This run uses the ASAP7 PDK with modified .lib files. The gates' delay, capacitance and power values were changed, so the results differ from those of the original ASAP7. The other PDK files (.lef, .gds, wire RC) are unchanged.

$ cat src/rtl/soc_mini_chain_top.sv
// Board bring-up top: synchronised, inverted switches travel down a DEPTH-stage
// register chain, with a parallel valid chain shown as a fill bar on led[15:8].
// Optional build macro: LED_ACTIVE_LOW_EN drives the whole led bus inverted.
`timescale 1ns/1ps

module soc_mini_chain_top #(
  parameter int unsigned DEPTH = 8
) (
  input  logic        clk,
  input  logic        resetn,
  input  logic [7:0]  switch,
  output logic [15:0] led
);

  localparam int unsigned DW   = 8;
  localparam int unsigned LEDW = 16;

  logic [DW-1:0]    s1;
  logic [DW-1:0]    s2;
  logic             sv1;
  logic             sv2;
  logic [DW-1:0]    stage [DEPTH];
  logic             v     [DEPTH];
  logic [DEPTH-1:0] led_v;
  logic [LEDW-1:0]  led_c;

  // Two-flop synchronizer; the valid companion marks the first real sample.
  always_ff @(posedge clk or negedge resetn) begin
    if (!resetn) begin
      s1  <= '0;
      s2  <= '0;
      sv1 <= 1'b0;
      sv2 <= 1'b0;
    end else begin
      s1  <= ~switch;
      s2  <= s1;
      sv1 <= 1'b1;
      sv2 <= sv1;
    end
  end

  for (genvar g = 0; g < DEPTH; g++) begin : g_stage
    if (g == 0) begin : g_head
      always_ff @(posedge clk or negedge resetn) begin
        if (!resetn) begin
          stage[g] <= '0;
          v[g]     <= 1'b0;
        end else begin
          stage[g] <= s2;
          v[g]     <= sv2;
        end
      end
    end else begin : g_body
      always_ff @(posedge clk or negedge resetn) begin
        if (!resetn) begin
          stage[g] <= '0;
          v[g]     <= 1'b0;
        end else begin
          stage[g] <= stage[g-1];
          v[g]     <= v[g-1];
        end
      end
    end
    assign led_v[g] = v[g];
  end

  // Unused fill-bar positions above DEPTH are zero-extended.
  always_comb begin
    led_c = {8'(led_v), stage[DEPTH-1]};
  end

`ifdef LED_ACTIVE_LOW_EN
  assign led = ~led_c;
`else
  assign led = led_c;
`endif

endmodule

$ cat config.mk
export PLATFORM = asap7
export DESIGN_NAME = soc_mini_chain_top
export DESIGN_NICKNAME = d
export VERILOG_FILES = /design/src/rtl/soc_mini_chain_top.sv
export SDC_FILE = /design/constraint.sdc
export NUM_CORES = 1
export LEC_CHECK = 0
export ABC_CLOCK_PERIOD_IN_PS = 150
export BUFFER_PORTS_ARGS = -buffer_cell BUFx2_ASAP7_75t_R
export CELL_PAD_IN_SITES_DETAIL_PLACEMENT = 0
export CELL_PAD_IN_SITES_GLOBAL_PLACEMENT = 1
export CORE_MARGIN = 1
export CORE_UTILIZATION = 45
export CORNER = TC
export DETAILED_ROUTE_END_ITERATION = 16
export PLACE_DENSITY = 0.74
export SETUP_SLACK_MARGIN = 50.0
export SYNTH_ARGS = -nofsm -noshare
export SYNTH_HDL_FRONTEND = slang
export SYNTH_SLANG_ARGS = --single-unit
export TC_NLDM_LIB_FILES = /design/modified/asap7sc7p5t_AO_RVT_TT_nldm_211120.lib /design/modified/asap7sc7p5t_INVBUF_RVT_TT_nldm_220122.lib /design/modified/asap7sc7p5t_OA_RVT_TT_nldm_211120.lib /design/modified/asap7sc7p5t_SIMPLE_RVT_TT_nldm_211120.lib /design/modified/asap7sc7p5t_SEQ_RVT_TT_nldm_220123.lib
$ cat constraint.sdc
# times in ps, capacitances in fF
create_clock -name clk -period 150 [get_ports clk]
set_clock_uncertainty 20 [all_clocks]
set_input_delay 37.5 -clock clk [delete_from_list [all_inputs] [get_ports clk]]
set_output_delay 37.5 -clock clk [all_outputs]
set_load 10 [all_outputs]
$ cat asap7_excerpts/config.mk
# Some lines of asap7/config.mk
# The design's config.mk overrides what is set with ?=.
export DONT_USE_CELLS          = *x1p*_ASAP7* *xp*_ASAP7*
export DONT_USE_CELLS          += SDF* ICG*
export PLACE_DENSITY ?= 0.60
export MIN_ROUTING_LAYER       ?= M2
export MIN_CLK_ROUTING_LAYER   ?= M4
export MAX_ROUTING_LAYER       ?= M7
$ cat asap7_excerpts/tech.lef
# Some lines of asap7/lef/asap7_tech_1x_201209.lef
LAYER M1
  TYPE ROUTING ;
  DIRECTION VERTICAL ;
  PITCH 0.036 ;
  WIDTH 0.018 ;
END M1
LAYER M2
  TYPE ROUTING ;
  DIRECTION HORIZONTAL ;
  WIDTH 0.018 ;
  PITCH 0.045 0.036 ;
END M2
LAYER M3
  TYPE ROUTING ;
  DIRECTION VERTICAL ;
  PITCH 0.036 ;
  WIDTH 0.018 ;
END M3
LAYER M4
  TYPE ROUTING ;
  DIRECTION HORIZONTAL ;
  PITCH 0.048 ;
  WIDTH 0.024 ;
END M4
LAYER M5
  TYPE ROUTING ;
  DIRECTION VERTICAL ;
  PITCH 0.048 ;
  WIDTH 0.024 ;
END M5
LAYER M6
  TYPE ROUTING ;
  DIRECTION HORIZONTAL ;
  PITCH 0.064 ;
  WIDTH 0.032 ;
END M6
LAYER M7
  TYPE ROUTING ;
  DIRECTION VERTICAL ;
  PITCH 0.064 ;
  WIDTH 0.032 ;
  TYPE ROUTING ;
  DIRECTION VERTICAL ;
END M7
# Some lines of asap7/lef/asap7sc7p5t_28_R_1x_220121a.lef
SITE asap7sc7p5t
  CLASS CORE ;
  SIZE 0.054 BY 0.270 ;
END asap7sc7p5t
$ cat asap7_excerpts/setRC.tcl
# Some lines of asap7/setRC.tcl
# kohm/um and fF/um, for estimates until the routed wires are extracted.
set_layer_rc -layer M2 -resistance 4.62311E-02 -capacitance 1.84542E-01
set_layer_rc -layer M3 -resistance 3.63251E-02 -capacitance 1.53955E-01
set_layer_rc -layer M4 -resistance 2.03083E-02 -capacitance 1.89434E-01
set_layer_rc -layer M5 -resistance 1.93005E-02 -capacitance 1.71593E-01
set_layer_rc -layer M6 -resistance 1.18619E-02 -capacitance 1.76146E-01
set_layer_rc -layer M7 -resistance 1.25311E-02 -capacitance 1.47030E-01
set_wire_rc -signal -resistance 3.23151E-02 -capacitance 1.73323E-01
set_wire_rc -clock -resistance 5.13971E-02 -capacitance 1.44549E-01
$ cat asap7_excerpts/modified/cells.lib
/* Modified .lib (not the original ASAP7 values) */
/* An excerpt, not the whole library; the values are the modified ones that the flow read. It holds,
   for a selection of cell families, the type with the most instances after synthesis of run 1. It
   also covers part of the worst setup path after synthesis of run 1. Some of that path's arcs have
   their delay table, with only the index points near the path's slews and loads. Further tables are
   examples, with their first few index points only. Units and nominal conditions, the same in each
   file, are given once. Everything else is left out. */
/* /design/modified/asap7sc7p5t_INVBUF_RVT_TT_nldm_220122.lib (modified) */
library (asap7sc7p5t_INVBUF_RVT_TT_nldm_211120) {
  delay_model : table_lookup;
  capacitive_load_unit (1,ff);
  leakage_power_unit : "1pW";
  time_unit : "1ps";
  voltage_unit : "1V";
  nom_voltage : 0.7;
  lu_table_template (delay_template_7x7_x1) {
    variable_1 : input_net_transition;
    variable_2 : total_output_net_capacitance;
  }
  power_lut_template (power_template_7x7_x1) {
    variable_1 : input_transition_time;
    variable_2 : total_output_net_capacitance;
  }
  cell (BUFx2_ASAP7_75t_R) {
    area : 0.0729;
    leakage_power () {
      value : 152.797;
    }
    pin (Y) {
      direction : output;
      function : "A";
      timing () {
        related_pin : "A";
        timing_sense : positive_unate;
        timing_type : combinational;
        cell_rise (delay_template_7x7_x1) {
          index_1 ("10, 20");
          index_2 ("5.76, 11.52");
          values ( \
            "30.6514, 43.0795", \
            "34.0579, 46.4831" \
          );
        }
      }
      internal_power () {
        related_pin : "A";
        rise_power (power_template_7x7_x1) {
          index_1 ("5, 10");
          index_2 ("1.44, 2.88, 5.76");
          values ( \
            "0.229407, 0.240377, 0.250284", \
            "0.224595, 0.234655, 0.245874" \
          );
        }
      }
    }
    pin (A) {
      direction : input;
      capacitance : 0.598392;
      rise_capacitance : 0.598392;
      fall_capacitance : 0.598338;
    }
  }
  cell (INVx2_ASAP7_75t_R) {
    area : 0.05832;
    leakage_power () {
      value : 83.9008;
    }
    pin (Y) {
      direction : output;
      function : "!A";
      timing () {
        related_pin : "A";
        timing_sense : negative_unate;
        timing_type : combinational;
        cell_rise (delay_template_7x7_x1) {
          index_1 ("20, 40, 80");
          index_2 ("1.44, 2.88, 5.76");
          values ( \
            "16.2739, 21.7842, 30.5473", \
            "21.8573, 29.5227, 40.8825", \
            "29.4366, 40.0466, 56.0074" \
          );
        }
      }
      internal_power () {
        related_pin : "A";
        rise_power (power_template_7x7_x1) {
          index_1 ("5, 10, 20");
          index_2 ("1.44, 2.88, 5.76");
          values ( \
            "0.139222, 0.143269, 0.148254", \
            "0.131918, 0.135211, 0.138854", \
            "0.130967, 0.132757, 0.138108" \
          );
        }
      }
    }
    pin (A) {
      direction : input;
      capacitance : 1.63415;
      rise_capacitance : 1.63415;
      fall_capacitance : 1.63251;
    }
  }
}
/* /design/modified/asap7sc7p5t_SIMPLE_RVT_TT_nldm_211120.lib (modified) */
library (asap7sc7p5t_SIMPLE_RVT_TT_nldm_211120) {
  cell (TIEHIx1_ASAP7_75t_R) {
    area : 0.04374;
    leakage_power () {
      value : 0.762845;
    }
    pin (H) {
      direction : output;
      function : "1";
    }
  }
}
/* /design/modified/asap7sc7p5t_SEQ_RVT_TT_nldm_220123.lib (modified) */
library (asap7sc7p5t_SEQ_RVT_TT_nldm_220123) {
  lu_table_template (delay_template_7x7) {
    variable_1 : input_net_transition;
    variable_2 : total_output_net_capacitance;
  }
  power_lut_template (passive_power_template_7x1) {
    variable_1 : input_transition_time;
  }
  cell (DFFASRHQNx1_ASAP7_75t_R) {
    area : 0.37908;
    leakage_power () {
      value : 300.097;
    }
    pin (QN) {
      direction : output;
      function : "IQN";
      timing () {
        related_pin : "CLK";
        timing_sense : non_unate;
        timing_type : rising_edge;
        cell_fall (delay_template_7x7) {
          index_1 ("5, 10, 20");
          index_2 ("1.44, 2.88");
          values ( \
            "66.2716, 76.6264", \
            "68.238, 78.5978", \
            "72.0673, 82.4291" \
          );
        }
      }
    }
    pin (CLK) {
      direction : input;
      capacitance : 0.490673;
      rise_capacitance : 0.490673;
      fall_capacitance : 0.488762;
      internal_power () {
        when : "(!D * !RESETN * !SETN * !QN)";
        rise_power (passive_power_template_7x1) {
          index_1 ("5, 10, 20");
          values ( \
            "0.328427, 0.324853, 0.31885" \
          );
        }
      }
    }
    pin (D) {
      direction : input;
      capacitance : 0.59538;
      rise_capacitance : 0.59538;
      fall_capacitance : 0.59228;
    }
    pin (RESETN) {
      direction : input;
      capacitance : 0.784177;
      rise_capacitance : 0.784177;
      fall_capacitance : 0.781563;
    }
    pin (SETN) {
      direction : input;
      capacitance : 1.14422;
      rise_capacitance : 1.14187;
      fall_capacitance : 1.14422;
    }
    ff (IQN,IQNN) {
      clear : "!SETN";
      clocked_on : "CLK";
      next_state : "!D";
      preset : "!RESETN";
    }
  }
}
# results with the modified .lib
### The excerpt's cells in the synthesized netlist of run 1

Cells by type:

| cell type | number | area (um^2) |
|---|---|---|
| INVx2 | 98 | 5.715 |
| DFFASRHQNx1 | 90 | 34.117 |
| BUFx2 | 8 | 0.583 |
| TIEHIx1 | 1 | 0.044 |
| all cells | 197 | 40.460 |

### Worst setup path after synthesis of run 1, arc by arc

Ideal clock, no wire load.

| start of the path | value |
|---|---|
| path type | reg2out |
| launch clock arrival | 0.0 ps |

Arc by arc:

| cell type | arc | transitions | slew at the input (ps) | fanout | output load (fF) | cell delay (ps) | output arrival (ps) |
|---|---|---|---|---|---|---|---|
| DFFASRHQNx1 | CLK->QN | rise->fall | 0.0 | 1 | 1.63 | 65.7 | 65.7 |
| INVx2 | A->Y | fall->rise | 33.2 | 1 | 0.60 | 15.9 | 81.6 |
| BUFx2 | A->Y | rise->rise | 17.0 | 1 | 10.00 | 42.2 | 123.8 |

| end of the path | value |
|---|---|
| data arrival time | 123.8 ps |
| data required time | 92.5 ps |
| path slack | -31.3 ps |

# results with the modified .lib
==> results of run 1 <==
## cell usage after synthesis
library cell	n
INVx2	98
DFFASRHQNx1	90
TIEHIx1	1
BUFx2	8
## flip-flops by register name, summed over array words and instances (netlist names)
name	cells
sv2	1
led	16
stage	56
s2	8
sv1	1
s1	8
## metal layers
layer,part of all wire,GRT usage,up-vias
M4,0.086,0.02405,12
M1,-,-,700
M3,0.51,0.08196,56
M6,0,0,0
M5,0.029,0.02146,0
M2,0.37,0.07921,1017
M7,0,0,-
## where the power goes
| group | internal, W | switching, W | leakage [nW] | total (W) |
|---|---|---|---|---|
| Sequential | 0.000721 | 0.0000261 | 16.9 | 0.000748 |
| Clock | 0.000160 | 0.000231 | 1.54 | 0.000390 |
| Combinational | 0.0000479 | 0.0000779 | 11.9 | 0.000126 |
| Total | 0.000929 | 0.000335 | 30.4 | 0.00126 |
## path summary, 6_finish.rpt
path / endpoint / slack (ps) / cells past startpoint / start
setup / recovery: led[9] / -119 / 2 / led[9]
hold / removal: s1[1] / -5 / 5 / switch[1]
setup reg to reg: led[11] / -37 / 3 / led[10]
hold reg to reg: stage[27] / 32 / 1 / stage[35]
max in group asynchronous: led[11] / 62 / 5 / resetn
min in group asynchronous: s2[0] / 7 / 5 / resetn
## cell families (layout without fill, tap and decap cells)
family	count (synthesis)	after routing
other	1	91
buffers and inverters	106	173
flip-flops	90	90
## timing repair
action / in CTS / in global routing
setup endpoints to repair: 97 / 97
setup buffers: 1 / 1
hold endpoints to repair: 98 / 8
gates cloned: 0 / 0
gates resized for setup: 48 / 0
## layout make-up
cell class / count / area (um^2)
tie: 91 / 3.980
sequential: 90 / 34.12
timing repair buffer: 59 / 5.759
clock inverter: 4 / 0.2333
tap: 68 / 1.983
fill: 472 / 33.74
inverter: 98 / 5.832
clock buffer: 12 / 1.108
## critical path, delay by kind of cell, from the launching register on
family                 cells  cell delay, ps
DFF                        1              86
buffers and inverters      2              52
## stage by stage
step	util	total power, W	hold slack, ps
4_1_cts	0.6101	0.001272	-9.342
5_1_grt	0.6111	0.001302	-13.50
3_5_place_dp	0.5575	0.0008678	31.40
3_3_place_gp	0.5575	0.0008660	31.23
6_report	0.6111	0.001264	-4.957
2_1_floorplan	-	0.0008403	-6.626
==> flow_summary.json, run 1 <==
{
  "syn_avg_cell_area_um2": 0.2054,
  "yosys_warnings": 1,
  "rows": 34,
  "finalCritPeriodShare": 1.794,
  "place.gp.congestion": 0.4972,
  "critical_path_arrival_ps": 212,
  "synth.area.top_cells": "DFFASRHQNx1 (84%), INVx2 (14%), BUFx2 (1.4%)",
  "dr_wl_m3_um": 196,
  "ys_ff_latch": 90,
  "diodes": 0,
  "synth_top_area_cell": "DFFASRHQNx1",
  "grt_pass1_wl_um": 713,
  "final_common_cell": "INVx2",
  "place_area_um2": 48.36,
  "area_growth_pct": 31.03,
  "die_x_um": 11.48,
  "clock-root-buffer": "BUFx2",
  "multiInputGateArea_um2": 0,
  "crit_chain": "INVx3, BUFx6f",
  "synth.cell_area_um2": 40.46,
  "final_cell_mix": "INVx2 (94), TIEHIx1 (91), DFFASRHQNx1 (90)",
  "synth_compound_area_frac": 0,
  "hpwl_um": 242.9,
  "peakVddDrop_mv": 7.147,
  "clkSinkCount": 90,
  "endpoint_kind": "output pin",
  "setup_ws_ps": -119.1,
  "nNetsFinal": 359,
  "ys_seq_area_frac": 0.8432,
  "status": "finished, violations left",
  "drtAntennaViolNets": 0,
  "p_leak_nw": 30.37,
  "holdWs_ps": -4.957,
  "hold_viol_final": 8,
  "startpoint_type": "flop",
  "netlist_instances": 197,
  "setup_violations": 21,
  "rsz0062_at_grt": "yes",
  "clk_pin_slew_ps": 46,
  "vias": 1785,
  "drv_slew": 0,
  "multi_input_gates": 0,
  "setup.worst_path.class": "flop to output pin",
  "min_period_ps": 269.1,
  "drc": 0,
  "hold_path_class": "input port to flop",
  "synth_comb_area_leader": "buffers and inverters",
  "viasPerCell": 4.230,
  "instances_no_fill": 422,
  "cts_tree": "built",
  "h-tree-depth": 3,
  "synth_fa_ha_area_frac": 0,
  "fmaxAchievable_ghz": 3.715,
  "pre_cts_slack_ps": -45.19,
  "cp_slowest_cell": "DFFASRHQNx1",
  "critPathRequiredTime_ps": 93,
  "synth_cell_types": 4,
  "synth_xor_area_frac": 0,
  "drive_gt1_frac": 0.4887,
  "grt_usage": 0.04162,
  "overflow": 0,
  "dieArea_um2": 131.8,
  "wl_um": 384,
  "start_util": 0.4664,
  "fin_tns_setup_ps": -1904,
  "synth_top_area_share": 0.8432,
  "grt_max_degree": 40,
  "wire_per_inst_um": 0.9100,
  "worst_pin_slew_ps": 67.36,
  "drv_cap": 0,
  "powerDensity_nw_per_um2": 23840,
  "design_area_um2": 53.01,
  "grt_pass1_vias": 1774,
  "port_buffers": 25,
  "drt-m2-wl_um": 142,
  "dp_cells": 377,
  "violations": "negative hold slack, negative setup slack",
  "yosys.area_share.simple": 0,
  "clockBufferDepth": 2,
  "wl_m4_um": 33,
  "drt-pass1-iter-count": 3,
  "numCtsBuffers": 9,
  "io_pins": 26,
  "worstPathMaxFanout": 2,
  "dieHeight_um": 11.48,
  "clk_latency_ps": 74,
  "core_area_um2": 86.75,
  "critPathMaxStageDelay_ps": 86,
  "slew_headroom": 0.7895,
  "postCtsHoldBufs": 27,
  "drt_iter0_drc": 62
}
(Power assumes the default switching activity.)
==> run 2: changes to the inputs <==
- CORE_UTILIZATION: 45 -> 47
- CTS_BUF_LIST: default -> BUFx2_ASAP7_75t_R
- PLACE_DENSITY: 0.74 -> 0.77
# results with the modified .lib
==> run 2 against run 1 <==
Effect of this change: the flow still finishes with violations (negative hold slack, negative setup slack); wire length is 11% higher; first-iteration DRC count is 16% higher; maximum frequency is 0.36% lower; clock-buffer cell count is 1 lower; largest cell class unchanged; highest routed layer unchanged.
==> flow_summary.json, run 2 (synthesis gave the netlist of run 1 again) <==
{
  "finalCritPeriodShare": 1.801,
  "dr_wl_m3_um": 235,
  "hpwl_um": 260.1,
  "io_pins": 26,
  "wl_m4_um": 39,
  "setup_violations": 22,
  "clkSinkCount": 90,
  "cts_tree": "built",
  "drt_iter0_drc": 72,
  "drive_gt1_frac": 0.4875,
  "drt-m2-wl_um": 140,
  "die_x_um": 11.28,
  "design_area_um2": 53.10,
  "fin_tns_setup_ps": -1977,
  "reg2reg_to": "led[10]",
  "fillers": 435,
  "largest_reg_flops": 56,
  "finalPower_w": 0.001202,
  "r2r_slack_ps": -52,
  "min_period_ps": 270.1,
  "worstSetupStartpoint": "led[12]",
  "core_area_um2": 84.77,
  "nNetsFinal": 364,
  "grt_pass1_wl_um": 772,
  "critical_path_arrival_ps": 213,
  "worst_r2r_path_depth": 4,
  "vias": 1807,
  "drtAntennaViolNets": 0,
  "holdWs_ps": -3.870,
  "violations": "negative hold slack, negative setup slack",
  "grt_max_degree": 38,
  "final_common_cell": "INVx2",
  "grt_pass1_vias": 1856,
  "max_flop_register": "stage",
  "multiInputGateArea_um2": 0,
  "grt_usage": 0.04831,
  "post-route-util": 0.6264,
  "postCtsHoldBufs": 27,
  "rows": 34,
  "h-tree-depth": 3,
  "setup.worst_path.class": "flop to output pin",
  "place_area_um2": 48.30,
  "pre_cts_slack_ps": -45.39,
  "clockBufferDepth": 2,
  "drv_slew": 0,
  "clk_latency_ps": 73,
  "critPathRequiredTime_ps": 93,
  "diodes": 0,
  "cp_slowest_cell": "DFFASRHQNx1",
  "drc": 0,
  "dieHeight_um": 11.28,
  "clk_pin_slew_ps": 45,
  "wire_per_inst_um": 0.9953,
  "startpoint_type": "flop",
  "crit_chain": "INVx3, BUFx6f",
  "place.gp.congestion": 0.5012,
  "drt-pass1-iter-count": 3,
  "final_cell_mix": "INVx2 (92), TIEHIx1 (91), DFFASRHQNx1 (90)",
  "area_growth_pct": 31.24,
  "viasPerCell": 4.232,
  "p_leak_nw": 30.28,
  "wl_um": 425,
  "fmaxAchievable_ghz": 3.702,
  "rr_startpoint": "led[9]",
  "numCtsBuffers": 9,
  "hold_path_class": "input port to flop",
  "peakVddDrop_mv": 6.176,
  "crit_end": "led[12]",
  "drv_cap": 0,
  "critPathMaxStageDelay_ps": 88,
  "rsz0062_at_grt": "yes",
  "overflow": 0,
  "dieArea_um2": 127.2,
  "clock-root-buffer": "BUFx2",
  "hold_viol_final": 7,
  "port_buffers": 25,
  "start_util": 0.4773,
  "endpoint_kind": "output pin",
  "powerDensity_nw_per_um2": 22640,
  "multi_input_gates": 0,
  "setup_ws_ps": -120.1,
  "slew_headroom": 0.7679,
  "regArea_um2": 34.12,
  "worstPathMaxFanout": 2,
  "status": "finished, violations left",
  "worst_pin_slew_ps": 74.28
}
[run 2: report_power, final]
group	switching, W	leakage, nW	internal [W]	total, W
Sequential	0.0000264	16.9	0.000722	0.000748
Clock	0.000222	0.987	0.000102	0.000325
Combinational	0.0000792	12.4	0.0000503	0.000130
Total	0.000328	30.3	0.000874	0.00120
[run 2: routing by layer]
| metal | track usage | part of all wire | vias to the layer above |
|---|---|---|---|
| M1 | - | - | 710 |
| M2 | 0.08804 | 0.33 | 1021 |
| M3 | 0.1036 | 0.55 | 64 |
| M4 | 0.02389 | 0.092 | 12 |
| M5 | 0.02212 | 0.024 | 0 |
| M6 | 0 | 0 | 0 |
| M7 | 0 | 0 | - |
[run 2: timing repair]
action,in CTS,in global routing
pin swaps,0,0
hold endpoints to repair,98,8
setup buffers,4,3
gates resized for setup,48,0
setup endpoints to repair,97,97
[run 2: metrics by stage]
step	hold slack [ps]	cells
2_1_floorplan	-6.626	287
3_3_place_gp	31.30	377
3_5_place_dp	31.56	377
4_1_cts	-7.284	424
5_1_grt	-11.05	427
6_report	-3.870	427
[run 2: worst min-delay path by stage]
| stage | from | end | cells past startpoint |
|---|---|---|---|
| 3_5_place_dp | switch[0] | s1[0] | 2 |
| 2_1_floorplan | resetn | led[0] | 0 |
| 6_report | switch[1] | s1[1] | 5 |
| 3_3_place_gp | switch[7] | s1[7] | 2 |
| 5_1_grt | switch[1] | s1[1] | 5 |
| 4_1_cts | switch[1] | s1[1] | 5 |
[run 2: final cells by class]
type	instances	share of cell area
clock buffers	11	0.01510
repair buffers	64	0.1156
well taps	68	0.03734
inverters	98	0.1098
tie cells	91	0.07496
flip-flops and latches	90	0.6425
clock inverters	5	0.004668
[run 2: worst max-delay path: cells and delay by family (launching register included)]
kind     cells  cell delay [ps]
buf+inv      2               52
flops        1               88
==> run 3: changes to the inputs <==
- BUFFER_PORTS_ARGS: -buffer_cell BUFx2_ASAP7_75t_R -> -buffer_cell BUFx4_ASAP7_75t_R
# results with the modified .lib
==> run 3 against run 2 <==
Effect of this change: the run ends with negative setup slack unresolved; sequential power about the same; critical endpoint is now led[9]; combinational power hardly changed; total power shrank 0.40%; register-to-register slack about the same; worst hold slack improved by 4.5 ps.
==> flow_summary.json, run 3 (synthesis gave the netlist of run 1 again) <==
{
  "io_pins": 26,
  "max_flop_register": "stage",
  "h-tree-depth": 3,
  "critical_path_arrival_ps": 213,
  "wire_per_inst_um": 0.9788,
  "drt_iter0_drc": 72,
  "clkSinkCount": 90,
  "drtAntennaViolNets": 0,
  "worstPathMaxFanout": 2,
  "dieArea_um2": 127.2,
  "finalCritPeriodShare": 1.806,
  "dieHeight_um": 11.28,
  "largest_reg_flops": 56,
  "cp_slowest_cell": "DFFASRHQNx1",
  "drv_slew": 0,
  "dr_wl_m3_um": 223,
  "place.gp.congestion": 0.5075,
  "fin_tns_setup_ps": -1929,
  "rows": 34,
  "hpwl_um": 265.8,
  "vias": 1858,
  "p_leak_nw": 30.79,
  "fmaxAchievable_ghz": 3.691,
  "hold_path_class": "input port to flop",
  "clock-root-buffer": "BUFx2",
  "min_period_ps": 271.0,
  "setup_ws_ps": -121.0,
  "instances_no_fill": 425,
  "worst_pin_slew_ps": 70.75,
  "multiInputGateArea_um2": 0,
  "rsz0062_at_grt": "yes",
  "dp_cells": 378,
  "die_x_um": 11.28,
  "clk_pin_slew_ps": 44,
  "setup.worst_path.class": "flop to output pin",
  "violations": "negative setup slack",
  "grt_pass1_vias": 1852,
  "powerDensity_nw_per_um2": 22460,
  "cts_tree": "built",
  "overflow": 0,
  "place_area_um2": 49.11,
  "startpoint_type": "flop",
  "critPathMaxStageDelay_ps": 88,
  "nNetsFinal": 364,
  "crit_chain": "INVx3, BUFx6f",
  "start_util": 0.4773,
  "critPathRequiredTime_ps": 93,
  "wl_um": 416,
  "setup_violations": 20,
  "clk_latency_ps": 73,
  "final_cell_mix": "INVx2 (93), TIEHIx1 (91), DFFASRHQNx1 (90)",
  "numCtsBuffers": 9,
  "clockBufferDepth": 2,
  "viasPerCell": 4.372,
  "peakVddDrop_mv": 5.760,
  "drive_gt1_frac": 0.4902,
  "r2r_slack_ps": -51,
  "hold_viol_final": 0,
  "multi_input_gates": 0,
  "endpoint_kind": "output pin",
  "area_growth_pct": 31.79,
  "grt_usage": 0.04872,
  "grt_pass1_wl_um": 784,
  "drt-pass1-iter-count": 2,
  "slew_headroom": 0.7789,
  "post-route-util": 0.6290,
  "wl_m4_um": 38,
  "drc": 0,
  "drt-m2-wl_um": 144,
  "drv_cap": 0,
  "port_buffers": 25,
  "final_common_cell": "INVx2",
  "diodes": 0,
  "status": "finished, violations left",
  "holdWs_ps": 0.6044,
  "grt_max_degree": 38,
  "core_area_um2": 84.77,
  "design_area_um2": 53.32
}
## run 3: changes by cell type in the layout (fill, tap and decap cells not counted), sizes merged
| cell | delta |
|---|---|
| BUF | -1 |
| INV | -1 |
## run 3: final cells by class
cell class | count | area [um^2]
clock buffer | 10 | 0.7290
clock inverter | 4 | 0.2187
fill | 414 | 31.45
inverter | 98 | 5.832
sequential | 90 | 34.12
tap | 68 | 1.983
tie | 91 | 3.980
timing repair buffer | 64 | 6.459
## run 3: worst paths after layout
kind,start,end,depth (start not counted)
setup / recovery,led[9],led[9],2
hold / removal,switch[1],s1[1],5
setup reg to reg,led[10],led[11],4
hold reg to reg,stage[30],stage[22],1
max in group asynchronous,resetn,s2[0],6
min in group asynchronous,resetn,stage[46],5
## run 3: per-layer routing
layer,global-route usage,up-vias,share of wire
M5,0.02111,0,0.022
M2,0.09415,1064,0.35
M1,-,708,-
M7,0,-,0
M6,0,0,0
M3,0.1016,69,0.54
M4,0.02357,17,0.091
## run 3: power by group
part / internal (W) / leakage, nW / total [W] / switching (W)
logic: 0.0000539 / 13.0 / 0.000133 / 0.0000791
clock network: 0.0000935 / 0.911 / 0.000316 / 0.000223
registers: 0.000722 / 16.9 / 0.000748 / 0.0000263
## run 3: stage by stage
stage	setup WS, ps	total power, W
floorplan	-24.04	0.0008403
global placement	-40.83	0.0008746
detailed placement	-43.81	0.0008770
CTS	-124.4	0.001198
global route	-132.7	0.001233
finish	-121.0	0.001198
## run 3: worst max-delay path, delay by kind of cell (launching register included)
family                 cells  cell delay (ps)
buffers and inverters      2               52
DFF                        1               88
## run 3: what timing repair did
item | CTS | global route
hold buffers | 22 | 7
endpoints found under the hold margin | 98 | 8
setup buffers | 3 | 1
resized for setup | 32 | 4
endpoints found under the setup margin | 97 | 105
